==> config.mk <==
export PLATFORM = ihp-sg13g2
export DESIGN_NAME = scan_test_ctrl
export DESIGN_NICKNAME = d
export VERILOG_FILES = /design/src/rtl/scan_test_pkg.sv /design/src/rtl/scan_shift_cmp.sv /design/src/rtl/scan_test_ctrl.sv
export SDC_FILE = /design/constraint.sdc
export NUM_CORES = 1
export LEC_CHECK = 0
export BUFFER_PORTS_ARGS = -buffer_cell sg13g2_buf_1
export CAP_MARGIN = 15
export CORE_MARGIN = 20
export CORE_UTILIZATION = 55
export DETAILED_ROUTE_END_ITERATION = 8
export PLACE_DENSITY = 0.81
export REMOVE_ABC_BUFFERS = 1
export SLEW_MARGIN = 5
export SYNTH_ARGS = -nofsm -noshare
export SYNTH_HDL_FRONTEND = slang
export SYNTH_SLANG_ARGS = --single-unit
==> constraint.sdc <==
create_clock -name Clock -period 1.6 [get_ports Clock]
set_input_delay 0 -clock Clock [delete_from_list [all_inputs] [get_ports Clock]]
set_output_delay 0 -clock Clock [all_outputs]
set_load 0.01 [all_outputs]
==> src/rtl/scan_test_pkg.sv <==
// Shared types and constants for the scan test controller: FSM state encoding
// plus the signature-register polynomial, seed and single-step helper.
package scan_test_pkg;

  typedef enum logic [2:0] {
    IDLE,
    SHIFT,
    CAPTURE,
    UNLOAD,
    DONE
  } state_e;

  // x^16 + x^12 + x^5 + 1, left-shifting Galois form
  localparam logic [15:0] MISR_POLY = 16'h1021;
  localparam logic [15:0] MISR_SEED = 16'hFFFF;

  function automatic logic [15:0] misr_step(input logic [15:0] cur, input logic din);
    misr_step = {cur[14:0], 1'b0} ^ (cur[15] ? MISR_POLY : 16'h0000) ^ {15'b0, din};
  endfunction

endpackage

==> src/rtl/scan_shift_cmp.sv <==
// Stimulus PISO plus serial response comparator; the same datapath serves
// both the overlapped load/unload pass and the final unload-only pass.
module scan_shift_cmp #(
  parameter int CHAIN_LEN = 5
) (
  input  logic                 clk,
  input  logic                 rst_n,
  input  logic                 load,
  input  logic                 shift,
  input  logic                 cmp_en,
  input  logic [CHAIN_LEN-1:0] stim_in,
  input  logic [CHAIN_LEN-1:0] exp_in,
  input  logic                 scan_si,
  output logic                 so_bit,
  output logic                 fail_next
);

  logic [CHAIN_LEN-1:0] stim_q, stim_d;
  logic [CHAIN_LEN-1:0] exp_q, exp_d;
  logic                 fail_q, fail_d;

  // A load starts a fresh pass, so the accumulator is cleared alongside it.
  always_comb begin
    stim_d = stim_q;
    exp_d  = exp_q;
    fail_d = fail_q;
    if (load) begin
      stim_d = stim_in;
      exp_d  = exp_in;
      fail_d = 1'b0;
    end else if (shift) begin
      stim_d = stim_q >> 1;
      exp_d  = exp_q >> 1;
      fail_d = fail_q | (cmp_en & (scan_si ^ exp_q[0]));
    end
  end

  always_ff @(posedge clk) begin
    if (!rst_n) begin
      stim_q <= '0;
      exp_q  <= '0;
      fail_q <= 1'b0;
    end else begin
      stim_q <= stim_d;
      exp_q  <= exp_d;
      fail_q <= fail_d;
    end
  end

  assign so_bit    = stim_q[0];
  assign fail_next = fail_d;

endmodule

==> src/rtl/scan_test_ctrl.sv <==
// Scan test initiator: shifts patterns in, captures, unloads and compares responses.
// Optional MISR signature output enabled by defining SCAN_TEST_CTRL_MISR_EN.
module scan_test_ctrl
  import scan_test_pkg::*;
#(
  parameter int CHAIN_LEN = 5,
  parameter int CNT_W     = 16
) (
  input  logic                 Clock,
  input  logic                 Reset_n,
  input  logic                 Pat_valid,
  output logic                 Pat_ready,
  input  logic [CHAIN_LEN-1:0] Pat_data,
  input  logic [CHAIN_LEN-1:0] Exp_data,
  input  logic                 Pat_last,
  output logic                 Scan_en,
  output logic                 Scan_so,
  input  logic                 Scan_si,
  output logic                 Res_valid,
  output logic                 Res_fail,
  output logic [CNT_W-1:0]     Fail_cnt,
  output logic                 Busy
`ifdef SCAN_TEST_CTRL_MISR_EN
  ,
  output logic [15:0]          Signature
`endif
);

  localparam int CW = (CHAIN_LEN > 1) ? $clog2(CHAIN_LEN) : 1;
  localparam logic [CW-1:0] LAST_BIT = CW'(CHAIN_LEN - 1);

  state_e               state_q, state_d;
  logic [CW-1:0]        bit_cnt_q, bit_cnt_d;
  logic                 have_prev_q, have_prev_d;
  logic [CHAIN_LEN-1:0] exp_cur_q, exp_cur_d;
  logic                 last_q, last_d;
  logic                 res_valid_q, res_valid_d;
  logic                 res_fail_q, res_fail_d;
  logic [CNT_W-1:0]     fail_cnt_q, fail_cnt_d;

  logic                 ld, sh, cmp_en;
  logic [CHAIN_LEN-1:0] ld_stim;
  logic                 scan_en, scan_so, pat_ready;
  logic                 so_bit, fail_next;

  scan_shift_cmp #(
    .CHAIN_LEN(CHAIN_LEN)
  ) u_shift_cmp (
    .clk      (Clock),
    .rst_n    (Reset_n),
    .load     (ld),
    .shift    (sh),
    .cmp_en   (cmp_en),
    .stim_in  (ld_stim),
    .exp_in   (exp_cur_q),
    .scan_si  (Scan_si),
    .so_bit   (so_bit),
    .fail_next(fail_next)
  );

  // Leaving CAPTURE reloads the comparator with the just-captured pattern's
  // expected data, which is how "current" becomes "previous".
  always_comb begin
    state_d     = state_q;
    bit_cnt_d   = bit_cnt_q;
    have_prev_d = have_prev_q;
    exp_cur_d   = exp_cur_q;
    last_d      = last_q;
    res_valid_d = 1'b0;
    res_fail_d  = 1'b0;
    ld          = 1'b0;
    sh          = 1'b0;
    cmp_en      = 1'b0;
    ld_stim     = Pat_data;
    scan_en     = 1'b0;
    scan_so     = 1'b0;
    pat_ready   = 1'b0;
    case (state_q)
      IDLE: begin
        pat_ready = 1'b1;
        if (Pat_valid) begin
          ld          = 1'b1;
          exp_cur_d   = Exp_data;
          last_d      = Pat_last;
          have_prev_d = 1'b0;
          bit_cnt_d   = '0;
          state_d     = SHIFT;
        end
      end
      SHIFT: begin
        scan_en = 1'b1;
        scan_so = so_bit;
        sh      = 1'b1;
        cmp_en  = have_prev_q;
        if (bit_cnt_q == LAST_BIT) begin
          bit_cnt_d   = '0;
          state_d     = CAPTURE;
          res_valid_d = have_prev_q;
          res_fail_d  = have_prev_q & fail_next;
        end else begin
          bit_cnt_d = bit_cnt_q + 1'b1;
        end
      end
      CAPTURE: begin
        have_prev_d = 1'b1;
        if (last_q) begin
          ld        = 1'b1;
          ld_stim   = '0;
          bit_cnt_d = '0;
          state_d   = UNLOAD;
        end else begin
          pat_ready = 1'b1;
          if (Pat_valid) begin
            ld        = 1'b1;
            exp_cur_d = Exp_data;
            last_d    = Pat_last;
            bit_cnt_d = '0;
            state_d   = SHIFT;
          end
        end
      end
      UNLOAD: begin
        scan_en = 1'b1;
        sh      = 1'b1;
        cmp_en  = 1'b1;
        if (bit_cnt_q == LAST_BIT) begin
          bit_cnt_d   = '0;
          state_d     = DONE;
          res_valid_d = 1'b1;
          res_fail_d  = fail_next;
        end else begin
          bit_cnt_d = bit_cnt_q + 1'b1;
        end
      end
      DONE: begin
        have_prev_d = 1'b0;
        state_d     = IDLE;
      end
      default: state_d = IDLE;
    endcase
  end

  always_comb begin
    fail_cnt_d = fail_cnt_q;
    if (res_valid_q && res_fail_q && !(&fail_cnt_q)) begin
      fail_cnt_d = fail_cnt_q + 1'b1;
    end
  end

  always_ff @(posedge Clock) begin
    if (!Reset_n) begin
      state_q     <= IDLE;
      bit_cnt_q   <= '0;
      have_prev_q <= 1'b0;
      exp_cur_q   <= '0;
      last_q      <= 1'b0;
      res_valid_q <= 1'b0;
      res_fail_q  <= 1'b0;
      fail_cnt_q  <= '0;
    end else begin
      state_q     <= state_d;
      bit_cnt_q   <= bit_cnt_d;
      have_prev_q <= have_prev_d;
      exp_cur_q   <= exp_cur_d;
      last_q      <= last_d;
      res_valid_q <= res_valid_d;
      res_fail_q  <= res_fail_d;
      fail_cnt_q  <= fail_cnt_d;
    end
  end

`ifdef SCAN_TEST_CTRL_MISR_EN
  logic [15:0] misr_q, misr_d;

  always_comb begin
    misr_d = misr_q;
    if (cmp_en) begin
      misr_d = misr_step(misr_q, Scan_si);
    end
  end

  always_ff @(posedge Clock) begin
    if (!Reset_n) begin
      misr_q <= MISR_SEED;
    end else begin
      misr_q <= misr_d;
    end
  end

  assign Signature = misr_q;
`endif

  // Pat_ready is forced low while reset is held, even though the state is IDLE.
  assign Pat_ready = pat_ready & Reset_n;
  assign Scan_en   = scan_en;
  assign Scan_so   = scan_so;
  assign Res_valid = res_valid_q;
  assign Res_fail  = res_fail_q;
  assign Fail_cnt  = fail_cnt_q;
  assign Busy      = (state_q != IDLE);

endmodule

* Word-level counts from Yosys, hierarchy flattened *
Index checks and enable logic that the tools add are counted.

cells by class
  reductions and logical operators = 15
  equality and inequality tests = 9
  multiplexer cells = 40
  bitwise logic cells = 5
  $add $sub $neg = 2

operator list
  kind                                                 count
  two-way mux 5 bit                                    8
  two-way mux 3 bit                                    7
  adder 16 x 1 -> 16 bit, second input constant        1
  AND reduction 16 bit                                 1
  two-way mux 1 bit                                    15
  one-hot mux 1 bit (2 select lines)                   6
  one-hot mux 3 bit (4 select lines)                   1
  one-hot mux 5 bit (2 select lines)                   1
  one-hot mux 3 bit (3 select lines)                   1
  nonzero test 3 bit                                   3
  != test 2 bit, second input constant                 4
  AND reduction 2 bit                                  4
  equality test 3 x 2 -> 1 bit, second input constant  2
  equality test 3 bit, second input constant           2
  nonzero test 2 bit                                   2
  adder 3 x 1 -> 3 bit, second input constant          1
  AND 1 bit                                            3
  equality test 3 x 1 -> 1 bit, second input constant  1
  logical NOT 3 bit                                    1
  one-hot mux 1 bit (3 select lines)                   1
  logical AND 1 bit                                    2
  OR reduction 2 bit                                   1
  logical NOT 1 bit                                    1
  OR 1 bit                                             1
  XOR 1 bit                                            1

word-level totals
  word-level logic and storage cells = 82
  output and inout bits = 22
  input bits = 15
  register bits after elaboration = 42

* Logic depth before layout (Yosys ltp) *
Gate-level depths: netlist of the first run.

  depth after elaboration = 9
  mapped depth = 7

* Modules after synthesis *
From an unflattened synthesis of the first run, not the netlist that was laid out.

second synthesis, totals
  cells, all modules = 250
  area, all modules = 4046.0 µm²

by module, submodules not included
  module          cells an instance  area an instance (µm²)  instances
  scan_test_ctrl  189                3030.0                  1
  scan_shift_cmp  61                 1016.0                  1

* Least setup slack after synthesis of the first run *
OpenSTA, ideal clock, no wires.

  path kind = reg-to-reg
  start = register fail_cnt_q[1] (netlist: Fail_cnt[1])
  end = register fail_cnt_q[12] (netlist: Fail_cnt[12])
  required time = 1478 ps
  stages on the path, launching flop included = 6
  library setup time = 122 ps
  clock period less this slack = 1096 ps
  slack = 504 ps
  buffers on the path = 0
  data arrival time = 973 ps
  path through = dfrbpq_1 > nand4_1 > nor4_2 > nand4_1 > xor2_1 > nor2_1

between the ends
  cells in the longest elaborated chain, start to end = 3

ends and longest elaborated chain
  what                                                            RTL line               source
  from (decl)                                                     scan_test_ctrl.sv:39   logic [CNT_W-1:0] fail_cnt_q, fail_cnt_d;
  from (signal assigned)                                          scan_test_ctrl.sv:168  fail_cnt_q <= fail_cnt_d;
  branches (longest 3 deep; another with adder 16 x 1 -> 16 bit)  --

Parallel ways; which one is timed is not known.
A chain may end at the register's enable or synchronous reset.

* Final worst setup path of the first run *
  start = register fail_cnt_q[1] (netlist: Fail_cnt[1])
  end = register fail_cnt_q[11] (netlist: Fail_cnt[11])

Same word-level chain as after synthesis.

==> metrics.txt, run 1 <==
run status finished clean; startpoint class of the critical path register; CTS Buffer Depth 2; hold buffers post-CTS 2; initial drt markers 100; post-cts resize count 0; max-fanout violation count 0; gr ovfl total 0; FILL cells roughly 320; Top FF cell, synth dfrbpq_1; register clock-pin slew on the reported worst setup and hold paths 0.05 ns; post-route ant nets 0; floorplan row count 21; PD cells 450.7 nW/um2; worst relative slew slack 0.8514; IO Port Bufs 36; CTS Sinks 42; synth unique cells 28; CTS H-tree depth 3; # IOs 37; TNS Setup 0 ns; Root Driver buf_4; # Taps 0; Mapped Cells ~220; maxcap violations 0; Via-to-Cell Ratio 5.529; Synth Cell Area ~3700 um2; largest area contributor in the netlist dfrbpq_1; Max Clock Freq 0.8011 GHz; synth top area cells dfrbpq_1, nor2_1, mux2_1; vias in the first global route roughly 1,700; #FFs+latches synth 42; DP HPWL 4873 um; ant diodes 0; placed cells ~300; CTS tree built; worst slew pin tran between 0.3 and 0.4 ns; Routed WL per cell 20.27 um; skew final approximately 0.0050 ns; Post-CTS Setup Repair Bufs 0; Pleak 146.1 nW; CP Class reg2reg; Post-Syn Area per Cell about 17 um2; largest family of logic cells by synthesized area simple AND/OR/NAND/NOR gates; count leader, synth dfrbpq_1; clock latency on the worst-skew pair 0.23 ns; worst min path class in2reg; XOR/XNOR Fraction of Synth Area 0.02723; initial antenna violation count 0; DIE WIDTH around 120 um; min cycle time layout approximately 1.2 ns; Core ar. approximately 6500 um2; final setup fails 0; Die Ht approximately 120 um; WL final roughly 6300 um; Non-Filler Instances roughly 310; largest net degree at the start of global routing 9; final hold violations 0; share of cells above drive strength 1 0.03846; Initial DRT Pass Iterations 4; Synth-to-Final Area Change 19.98%; synth cell count leaders dfrbpq_1, nor2_1, o21ai_1, a21oi_1, inv_1; fin crit share 0.7802; mux cell area share after synthesis 0.04376; number of remaining DRC errors 0; post-synthesis compound-gate area fraction 0.1161; simple-gate share of the synthesized area 0.2251; first-pass GRT wire length just over 10,000 um; GR Util All Layers 0.06177; Worst IR Drop VDD 4.385 mV; Inserted Clock Buffers 9; Final Max Tran Viols 0; Worst setup EP type register; CP Data Required Time 1.70 ns; fin nets about 320; Routability Congestion a little over 0.5; DIE AREA around 15,000 um2; CP Max Fanout 5; area fraction of the dominant cell type after synthesis 0.5514; Yosys Warn Count 1; Arr. time, crit path 1.35 ns; Initial Util 0.5728; routed vias ~1,700; Seq/Total Area, Yosys 0.5514; RSZ-0062 raised after global routing false
cell usage in the layout (no fill, tap or decap), types with 9 or more instances in the layout:
cell type	n
inv_1	20
dfrbpq_1	42
buf_4	9
buf_1	42
nor3_1	10
mux2_1	9
nand2_1	12
nor2_1	29
tiehi	42
a22oi_1	12
nand4_1	9
a21oi_1	14
o21ai_1	15
registers in the layout, summed over array words and instances (netlist names):
name,flops
exp_cur_q,5
u_shift_cmp.stim_q,5
state_q,3
Fail_cnt,16
u_shift_cmp.fail_q,1
Res_fail,1
have_prev_q,1
Res_valid,1
u_shift_cmp.exp_q,5
bit_cnt_q,3
last_q,1
worst paths after layout:
path | from | to | slack (ns) | depth (start not counted)
worst min register to register | u_shift_cmp.exp_q[1]$_SDFFE_PN0P_ | u_shift_cmp.exp_q[1]$_SDFFE_PN0P_ | 0.30 | 2
worst max-delay path | Fail_cnt[1]$_SDFFE_PN0P_ | Fail_cnt[11]$_SDFFE_PN0P_ | 0.35 | 5
worst max register to register | Fail_cnt[1]$_SDFFE_PN0P_ | Fail_cnt[11]$_SDFFE_PN0P_ | 0.35 | 5
worst min-delay path | Pat_valid | last_q$_SDFFE_PN0P_ | 0.02 | 3
cell type report:
class,instances,area (um2),share of cell area
multi-input cells,155,1539,0.3436
flip-flops and latches,42,2058,0.4595
clock buffers,9,130.6,0.02917
clock inverters,6,32.66,0.007293
repair buffers,44,337.5,0.07536
tie cells,42,304.8,0.06807
inverters,14,76.20,0.01702
logic make-up (layout without fill, tap and decap cells):
logic type | Yosys count | count (layout)
other cells | 1 | 42
buf+inv | 21 | 73
flops | 42 | 42
simple gates | 95 | 95
xor+xnor | 7 | 7
mux | 9 | 9
compound gates | 44 | 44
metal layers:
layer / up-vias / GRT usage / wire length [um]
Metal1: 939 / - / -
Metal5: - / 0 / 0
Metal4: 0 / 0 / 105
Metal2: 756 / 0.1551 / 3409
Metal3: 30 / 0.09864 / 2810
worst max-delay path, cell delays in order (launching register included):
cell      delay [ns]
dfrbpq_1        0.24
nand4_1         0.22
nor4_2          0.29
nand3_1         0.17
xor2_1          0.13
nor2_1          0.07
stage by stage:
step | cell area [um2] | total power, mW | util | hold slack [ns] | worst slack, ns
2_1_floorplan | 3977 | 1.542 | - | 0.07483 | 0.4989
3_3_place_gp | 4282 | 1.576 | 0.6572 | 0.1894 | 0.4033
3_5_place_dp | 4282 | 1.579 | 0.6572 | 0.1945 | 0.3759
4_1_cts | 4478 | 2.031 | 0.6873 | 0.005576 | 0.3606
5_1_grt | 4478 | 2.085 | 0.6873 | 0.007025 | 0.2547
6_report | 4478 | 2.018 | 0.6873 | 0.01656 | 0.3517
report_power, final:
part	switching, mW	internal (mW)	total, mW
Sequential	0.0114	1.45	1.46
Combinational	0.0635	0.0438	0.107
Clock	0.235	0.218	0.453
Total	0.310	1.71	2.02
No activity file was read; power rests on OpenSTA's default activity.
==> inputs of run 2 (changes only) <==
==> constraint.sdc (replaced) <==
create_clock -name Clock -period 1.2 [get_ports Clock]
set_input_delay 0 -clock Clock [delete_from_list [all_inputs] [get_ports Clock]]
set_output_delay 0 -clock Clock [all_outputs]
set_load 0.01 [all_outputs]
==> metrics.txt, run 2 (synthesized netlist as in run 1, its figures left out) <==
maxcap violations 0; clock latency on the worst-skew pair approximately 0.23 ns; internal power around 2.3 mW; CTS Buffer Depth 2; final setup fails 0; number of remaining DRC errors 0; Final Max Tran Viols 0; most common cell after layout, fill and taps aside buf_1; first-pass GRT wire length about 11,000 um; Inserted Clock Buffers 9; register clock-pin slew on the reported worst setup and hold paths 0.05 ns; # Taps 0; vias in the first global route between 1,500 and 2,000; Die Ht approximately 120 um; Seq pwr share 0.718; Arr. time, crit path 1.26 ns; CTS tree built; run status finished clean; Pleak between 100 and 150 nW; initial drt markers between 100 and 150; largest net degree at the start of global routing 9; worst relative slew slack 0.8824; max-fanout violation count 0; Routability Congestion 0.4994; fin crit share 0.9552; Root Driver buf_4; final hold violations 0; Synth-to-Final Area Change 23.82%; Initial Util 0.5728; GR Util All Layers 0.06507; floorplan row count 21; WL final 6699 um; ant diodes 0; TNS Setup 0 ns; routed vias between 1,500 and 2,000; Worst IR Drop VDD between 4 and 5 mV; Area after DPL around 4400 um2; # IOs 37; DP HPWL between 5000 and 6000 um; skew final approximately 0.0035 ns; Worst setup EP type register; most frequent cells in the layout buf_1, tiehi, dfrbpq_1; max FFs per register 16; CP Class reg2reg; CP Max Fanout 5; Max Clock Freq 0.8724 GHz; Clk pwr share 0.225; worst slew pin tran 0.2949 ns; post-route ant nets 0; initial antenna violation count 0; share of cells above drive strength 1 0.04848; CTS Sinks 42; IO Port Bufs 36; PD cells a little under 600 nW/um2; Final Instance Area between 4000 and 5000 um2; Sw Pwr 421.8 uW; CP Data Required Time 1.31 ns; Via-to-Cell Ratio roughly 5.5; startpoint class of the critical path register; DIE AREA about 15,000 um2; fin nets between 300 and 400; gr ovfl total 0; Place WS roughly 0.016 ns; Logic pwr share 0.057; DIE WIDTH 122.4 um; Initial DRT Pass Iterations 4; Routed WL per cell roughly 20 um; worst min path class in2reg; CTS H-tree depth 3; final setup margin 0.05371 ns; min cycle time layout 1.146 ns; FILL cells around 310; Core ar. 6516 um2; Net Sw Frac 0.1559
## run 2: cell types whose count changed in the layout (fill, tap and decap cells not counted)
| cell | previous run | this run |
|---|---|---|
| buf_4 | 9 | 10 |
| buf_1 | 42 | 59 |
| dfrbpq_1 | 42 | 39 |
| dfrbpq_2 | 0 | 3 |
## run 2: path summary, 6_finish.rpt
kind | start | end | slack, ns | cells after the start
setup reg to reg | Fail_cnt[6]$_SDFFE_PN0P_ | Fail_cnt[12]$_SDFFE_PN0P_ | 0.05 | 6
hold reg to reg | u_shift_cmp.exp_q[2]$_SDFFE_PN0P_ | u_shift_cmp.exp_q[2]$_SDFFE_PN0P_ | 0.30 | 2
hold / removal | Pat_valid | last_q$_SDFFE_PN0P_ | 0.01 | 3
setup / recovery | Fail_cnt[6]$_SDFFE_PN0P_ | Fail_cnt[12]$_SDFFE_PN0P_ | 0.05 | 6
## run 2: cell type report
type / count / area (um2) / area share
Inverter: 14 / 76.20 / 0.01649
Clock inverter: 6 / 32.66 / 0.007067
Timing Repair Buffer: 62 / 475.4 / 0.1029
Tie cell: 42 / 304.8 / 0.06596
Multi-Input combinational cell: 155 / 1539 / 0.3329
Sequential cell: 42 / 2063 / 0.4464
Clock buffer: 9 / 130.6 / 0.02827
## run 2: per-layer routing
metal	vias to the layer above	global-route usage	routed length, um
Metal1	977	-	-
Metal2	806	0.1762	3669
Metal3	48	0.09420	2812
Metal4	0	0	217
Metal5	-	0	0
## run 2: worst max-delay path, cell delays in order (launching register included)
cell and delay (ns):
dfrbpq_1 0.24, nand3_1 0.10, buf_4 0.11, nor4_2 0.20
nand4_1 0.19, xor2_1 0.14, nor2_1 0.06
## run 2: power groups by stage
| stage | sequential [mW] | combinational (mW) | clock (mW) |
|---|---|---|---|
| 2_1_floorplan | 1.96 | 0.0930 | 0 |
| 3_3_place_gp | 1.97 | 0.144 | 0 |
| 3_5_place_dp | 1.97 | 0.147 | 0 |
| 4_1_cts | 1.94 | 0.152 | 0.623 |
| 5_1_grt | 1.94 | 0.171 | 0.680 |
| 6_report | 1.94 | 0.153 | 0.609 |
## run 2: timing repair
action                                 4_1_cts  5_1_grt
gates cloned                                 0        0
gates resized for setup                      0        3
endpoints found under the hold margin        2        0
pin swaps                                    1        6
hold buffers                                 2        0
setup buffers                                0        3
setup endpoints to repair                    1        5
## run 2: per-stage QoR
stage | hold slack, ns | total power, mW | utilization | std cells
after global placement | 0.1813 | 2.110 | 0.6739 | 310
final | 0.01218 | 2.705 | 0.7093 | 330
after global routing | 0.005130 | 2.794 | 0.7093 | 330
after floorplan | 0.07483 | 2.056 | - | 253
after CTS | 0.004827 | 2.717 | 0.7040 | 327
after detailed placement | 0.1890 | 2.114 | 0.6739 | 310
==> inputs of run 3 (changes only) <==
--- a/config.mk
+++ b/config.mk
@@ -10,9 +10,10 @@
 export CORE_MARGIN = 20
 export CORE_UTILIZATION = 55
 export DETAILED_ROUTE_END_ITERATION = 8
-export PLACE_DENSITY = 0.81
+export PLACE_DENSITY = 0.8
 export REMOVE_ABC_BUFFERS = 1
 export SLEW_MARGIN = 5
 export SYNTH_ARGS = -nofsm -noshare
 export SYNTH_HDL_FRONTEND = slang
+export SYNTH_HIERARCHICAL = 1
 export SYNTH_SLANG_ARGS = --single-unit
==> metrics.txt, run 3 <==
area of the multi-input gates around 1800 um2; Synth-to-Final Area Change 22.24%; floorplan row count 21; CP Class reg2reg; Area after DPL 4714 um2; hold endpoint exp_cur_q[4]$_SDFFE_PN0P_; Seq/Total Area, Yosys 0.5085; skew final a little under 0.006 ns; Post-Route Utilization 0.7293; setup slack, reg-to-reg roughly 0.073 ns; initial drt markers 75; Max Clock Freq 0.8874 GHz; # Taps 0; share of cells above drive strength 1 0.06011; max FFs per register 16; min cycle time layout about 1.1 ns; Crit path largest cell delay roughly 0.26 ns; Critical R2R Launch Fail_cnt[11]$_SDFFE_PN0P_; Post-Syn Area per Cell approximately 16 um2; Inserted Clock Buffers 9; gr ovfl total 0; Logic pwr share 0.072; run status finished clean; GR Util All Layers 0.06339; Via-to-Cell Ratio around 5.3; most common cell after layout, fill and taps aside buf_1; startpoint class of the critical path register; crit path max-delay cell type nor4_1; CTS H-tree depth 3; worst min path class in2reg; register area about 2100 um2; Mapped Cells 250; clock latency on the worst-skew pair between 0.2 and 0.25 ns; CP Max Fanout 7; initial antenna violation count 0; CTS Buffer Depth 2; count leader, synth dfrbpq_1; Routed WL per cell roughly 20 um; CTS tree built; internal power 2.323 mW; final hold violations 0; Final Instance Area 4946 um2; register clock-pin slew on the reported worst setup and hold paths roughly 0.05 ns; R2R Path End Fail_cnt[14]$_SDFFE_PN0P_; routed vias between 1,500 and 2,000; IO Port Bufs 36; WL final between 7000 and 8000 um; synth unique cells 32; Final Max Tran Viols 0; Sw Pwr between 400 and 500 uW; R2R cell count 5; Worst IR Drop VDD between 7 and 8 mV; Root Driver buf_4; #FFs+latches synth 42; ant diodes 0; most frequent cells in the layout buf_1, dfrbpq_1, tiehi; Worst setup EP type register; max-fanout violation count 0; Pleak about 130 nW; worst relative slew slack 0.8916; Initial Util 0.5966; Die Ht 125.8 um; synth cell count leaders dfrbpq_1, o21ai_1, nor2_1, a21oi_1, nand2b_1; fin nets ~380; Seq pwr share 0.708; Routability Congestion between 0.5 and 0.6; # IOs 37; DIE AREA between 15,000 and 20,000 um2; Core ar. 6782 um2; vias in the first global route 1,938; Critical Path, Cell by Cell nand4_1 -> buf_1 -> nor4_1 -> nor2_1 -> nor3_1; fin crit share 0.9390; Synth Cell Area roughly 4000 um2; Arr. time, crit path 1.21 ns; Initial DRT Pass Iterations 4; DP HPWL ~5600 um; largest area contributor in the netlist dfrbpq_1; CTS Sinks 42; hold_sp Exp_data[4]; first-pass GRT wire length 11,350 um; post-route ant nets 0; final setup fails 0; CP Data Required Time 1.29 ns; hold depth 3; PD cells roughly 560 nW/um2; worst slew pin tran 0.2719 ns; Yosys Warn Count 4; DIE WIDTH 125.8 um; largest net degree at the start of global routing 9; FILL cells 345; maxcap violations 0; synth top area cells dfrbpq_1, o21ai_1, a21oi_1; area fraction of the dominant cell type after synthesis 0.5085; number of remaining DRC errors 0; Clk pwr share 0.220; Net Sw Frac 0.1632; Top FF cell, synth dfrbpq_1
==> run 3: cell count changes in the layout (fill, tap and decap cells not counted), moves of 8 or more <==
cell and delta:
nand2b_1 +12, o21ai_1 +10, nor2b_1 +9, a21oi_1 +8, a22oi_1 -8
==> run 3: final cells by class <==
cell class	instances	share of cell area
clock buffers	9	0.02641
clock inverters	6	0.006603
inverters	14	0.01577
multi-input cells	182	0.3661
flip-flops and latches	42	0.4160
tie cells	42	0.06163
repair buffers	71	0.1075
==> run 3: cell families after synthesis <==
logic type | share of synthesized area
XOR/XNOR | 0.003588
AO/OA/AOI/OAI | 0.1228
multiplexers | 0.04978
buffers and inverters | 0.04484
flip-flops | 0.5085
other | 0.003588
AND/OR/NAND/NOR | 0.2668
==> run 3: worst max path at each step <==
| stage | startpoint | end | cells past startpoint |
|---|---|---|---|
| finish | Fail_cnt[11]$_SDFFE_PN0P_ | Fail_cnt[14]$_SDFFE_PN0P_ | 5 |
| global route | Fail_cnt[11]$_SDFFE_PN0P_ | Fail_cnt[14]$_SDFFE_PN0P_ | 5 |
| CTS | Fail_cnt[5]$_SDFFE_PN0P_ | Fail_cnt[13]$_SDFFE_PN0P_ | 4 |
| detailed placement | Fail_cnt[5]$_SDFFE_PN0P_ | Fail_cnt[13]$_SDFFE_PN0P_ | 4 |
| global placement | Fail_cnt[5]$_SDFFE_PN0P_ | Fail_cnt[13]$_SDFFE_PN0P_ | 4 |
| floorplan | state_q[1]$_SDFFE_PN0P_ | u_shift_cmp/stim_q[0]$_SDFFE_PN0P_ | 6 |
==> run 3: what timing repair did <==
action	4_1_cts	5_1_grt
pin swaps	0	3
setup buffers	0	4
hold buffers	1	0
endpoints found under the setup margin	1	12
endpoints found under the hold margin	1	0
gates resized for setup	1	4
==> run 3: per-stage QoR <==
step | setup slack [ns] | instances | total power [mW] | hold WS (ns) | TNS [ns]
floorplan | 0.01162 | 280 | 2.111 | 0.08553 | 0
global placement | 0.05770 | 346 | 2.172 | 0.1887 | 0
detailed placement | 0.01055 | 346 | 2.180 | 0.2009 | 0
CTS | 0.006280 | 362 | 2.787 | 0.01932 | 0
global route | -0.02725 | 366 | 2.867 | 0.01116 | -0.02725
finish | 0.07316 | 366 | 2.776 | 0.03066 | 0
==> run 3: worst max-delay path, delay by kind of cell, from the launching register on <==
family | cells | cell delay [ns]
flip-flops | 1 | 0.22
AND/OR/NAND/NOR | 4 | 0.59
buffers and inverters | 1 | 0.17
==> run 3: routing by layer <==
metal   global-route usage  routed length, um  share of wire
Metal2              0.1586               3885           0.54
Metal4                   0                154          0.021
Metal5                   0                  0              0
Metal3              0.1020               3134           0.44
==> run 3: power groups by stage <==
stage               clock [mW]  combinational (mW)  sequential [mW]
floorplan                    0               0.127             1.98
global placement             0               0.185             1.99
detailed placement           0               0.192             1.99
CTS                      0.628               0.195             1.96
global route             0.676               0.225             1.97
finish                   0.611               0.200             1.96
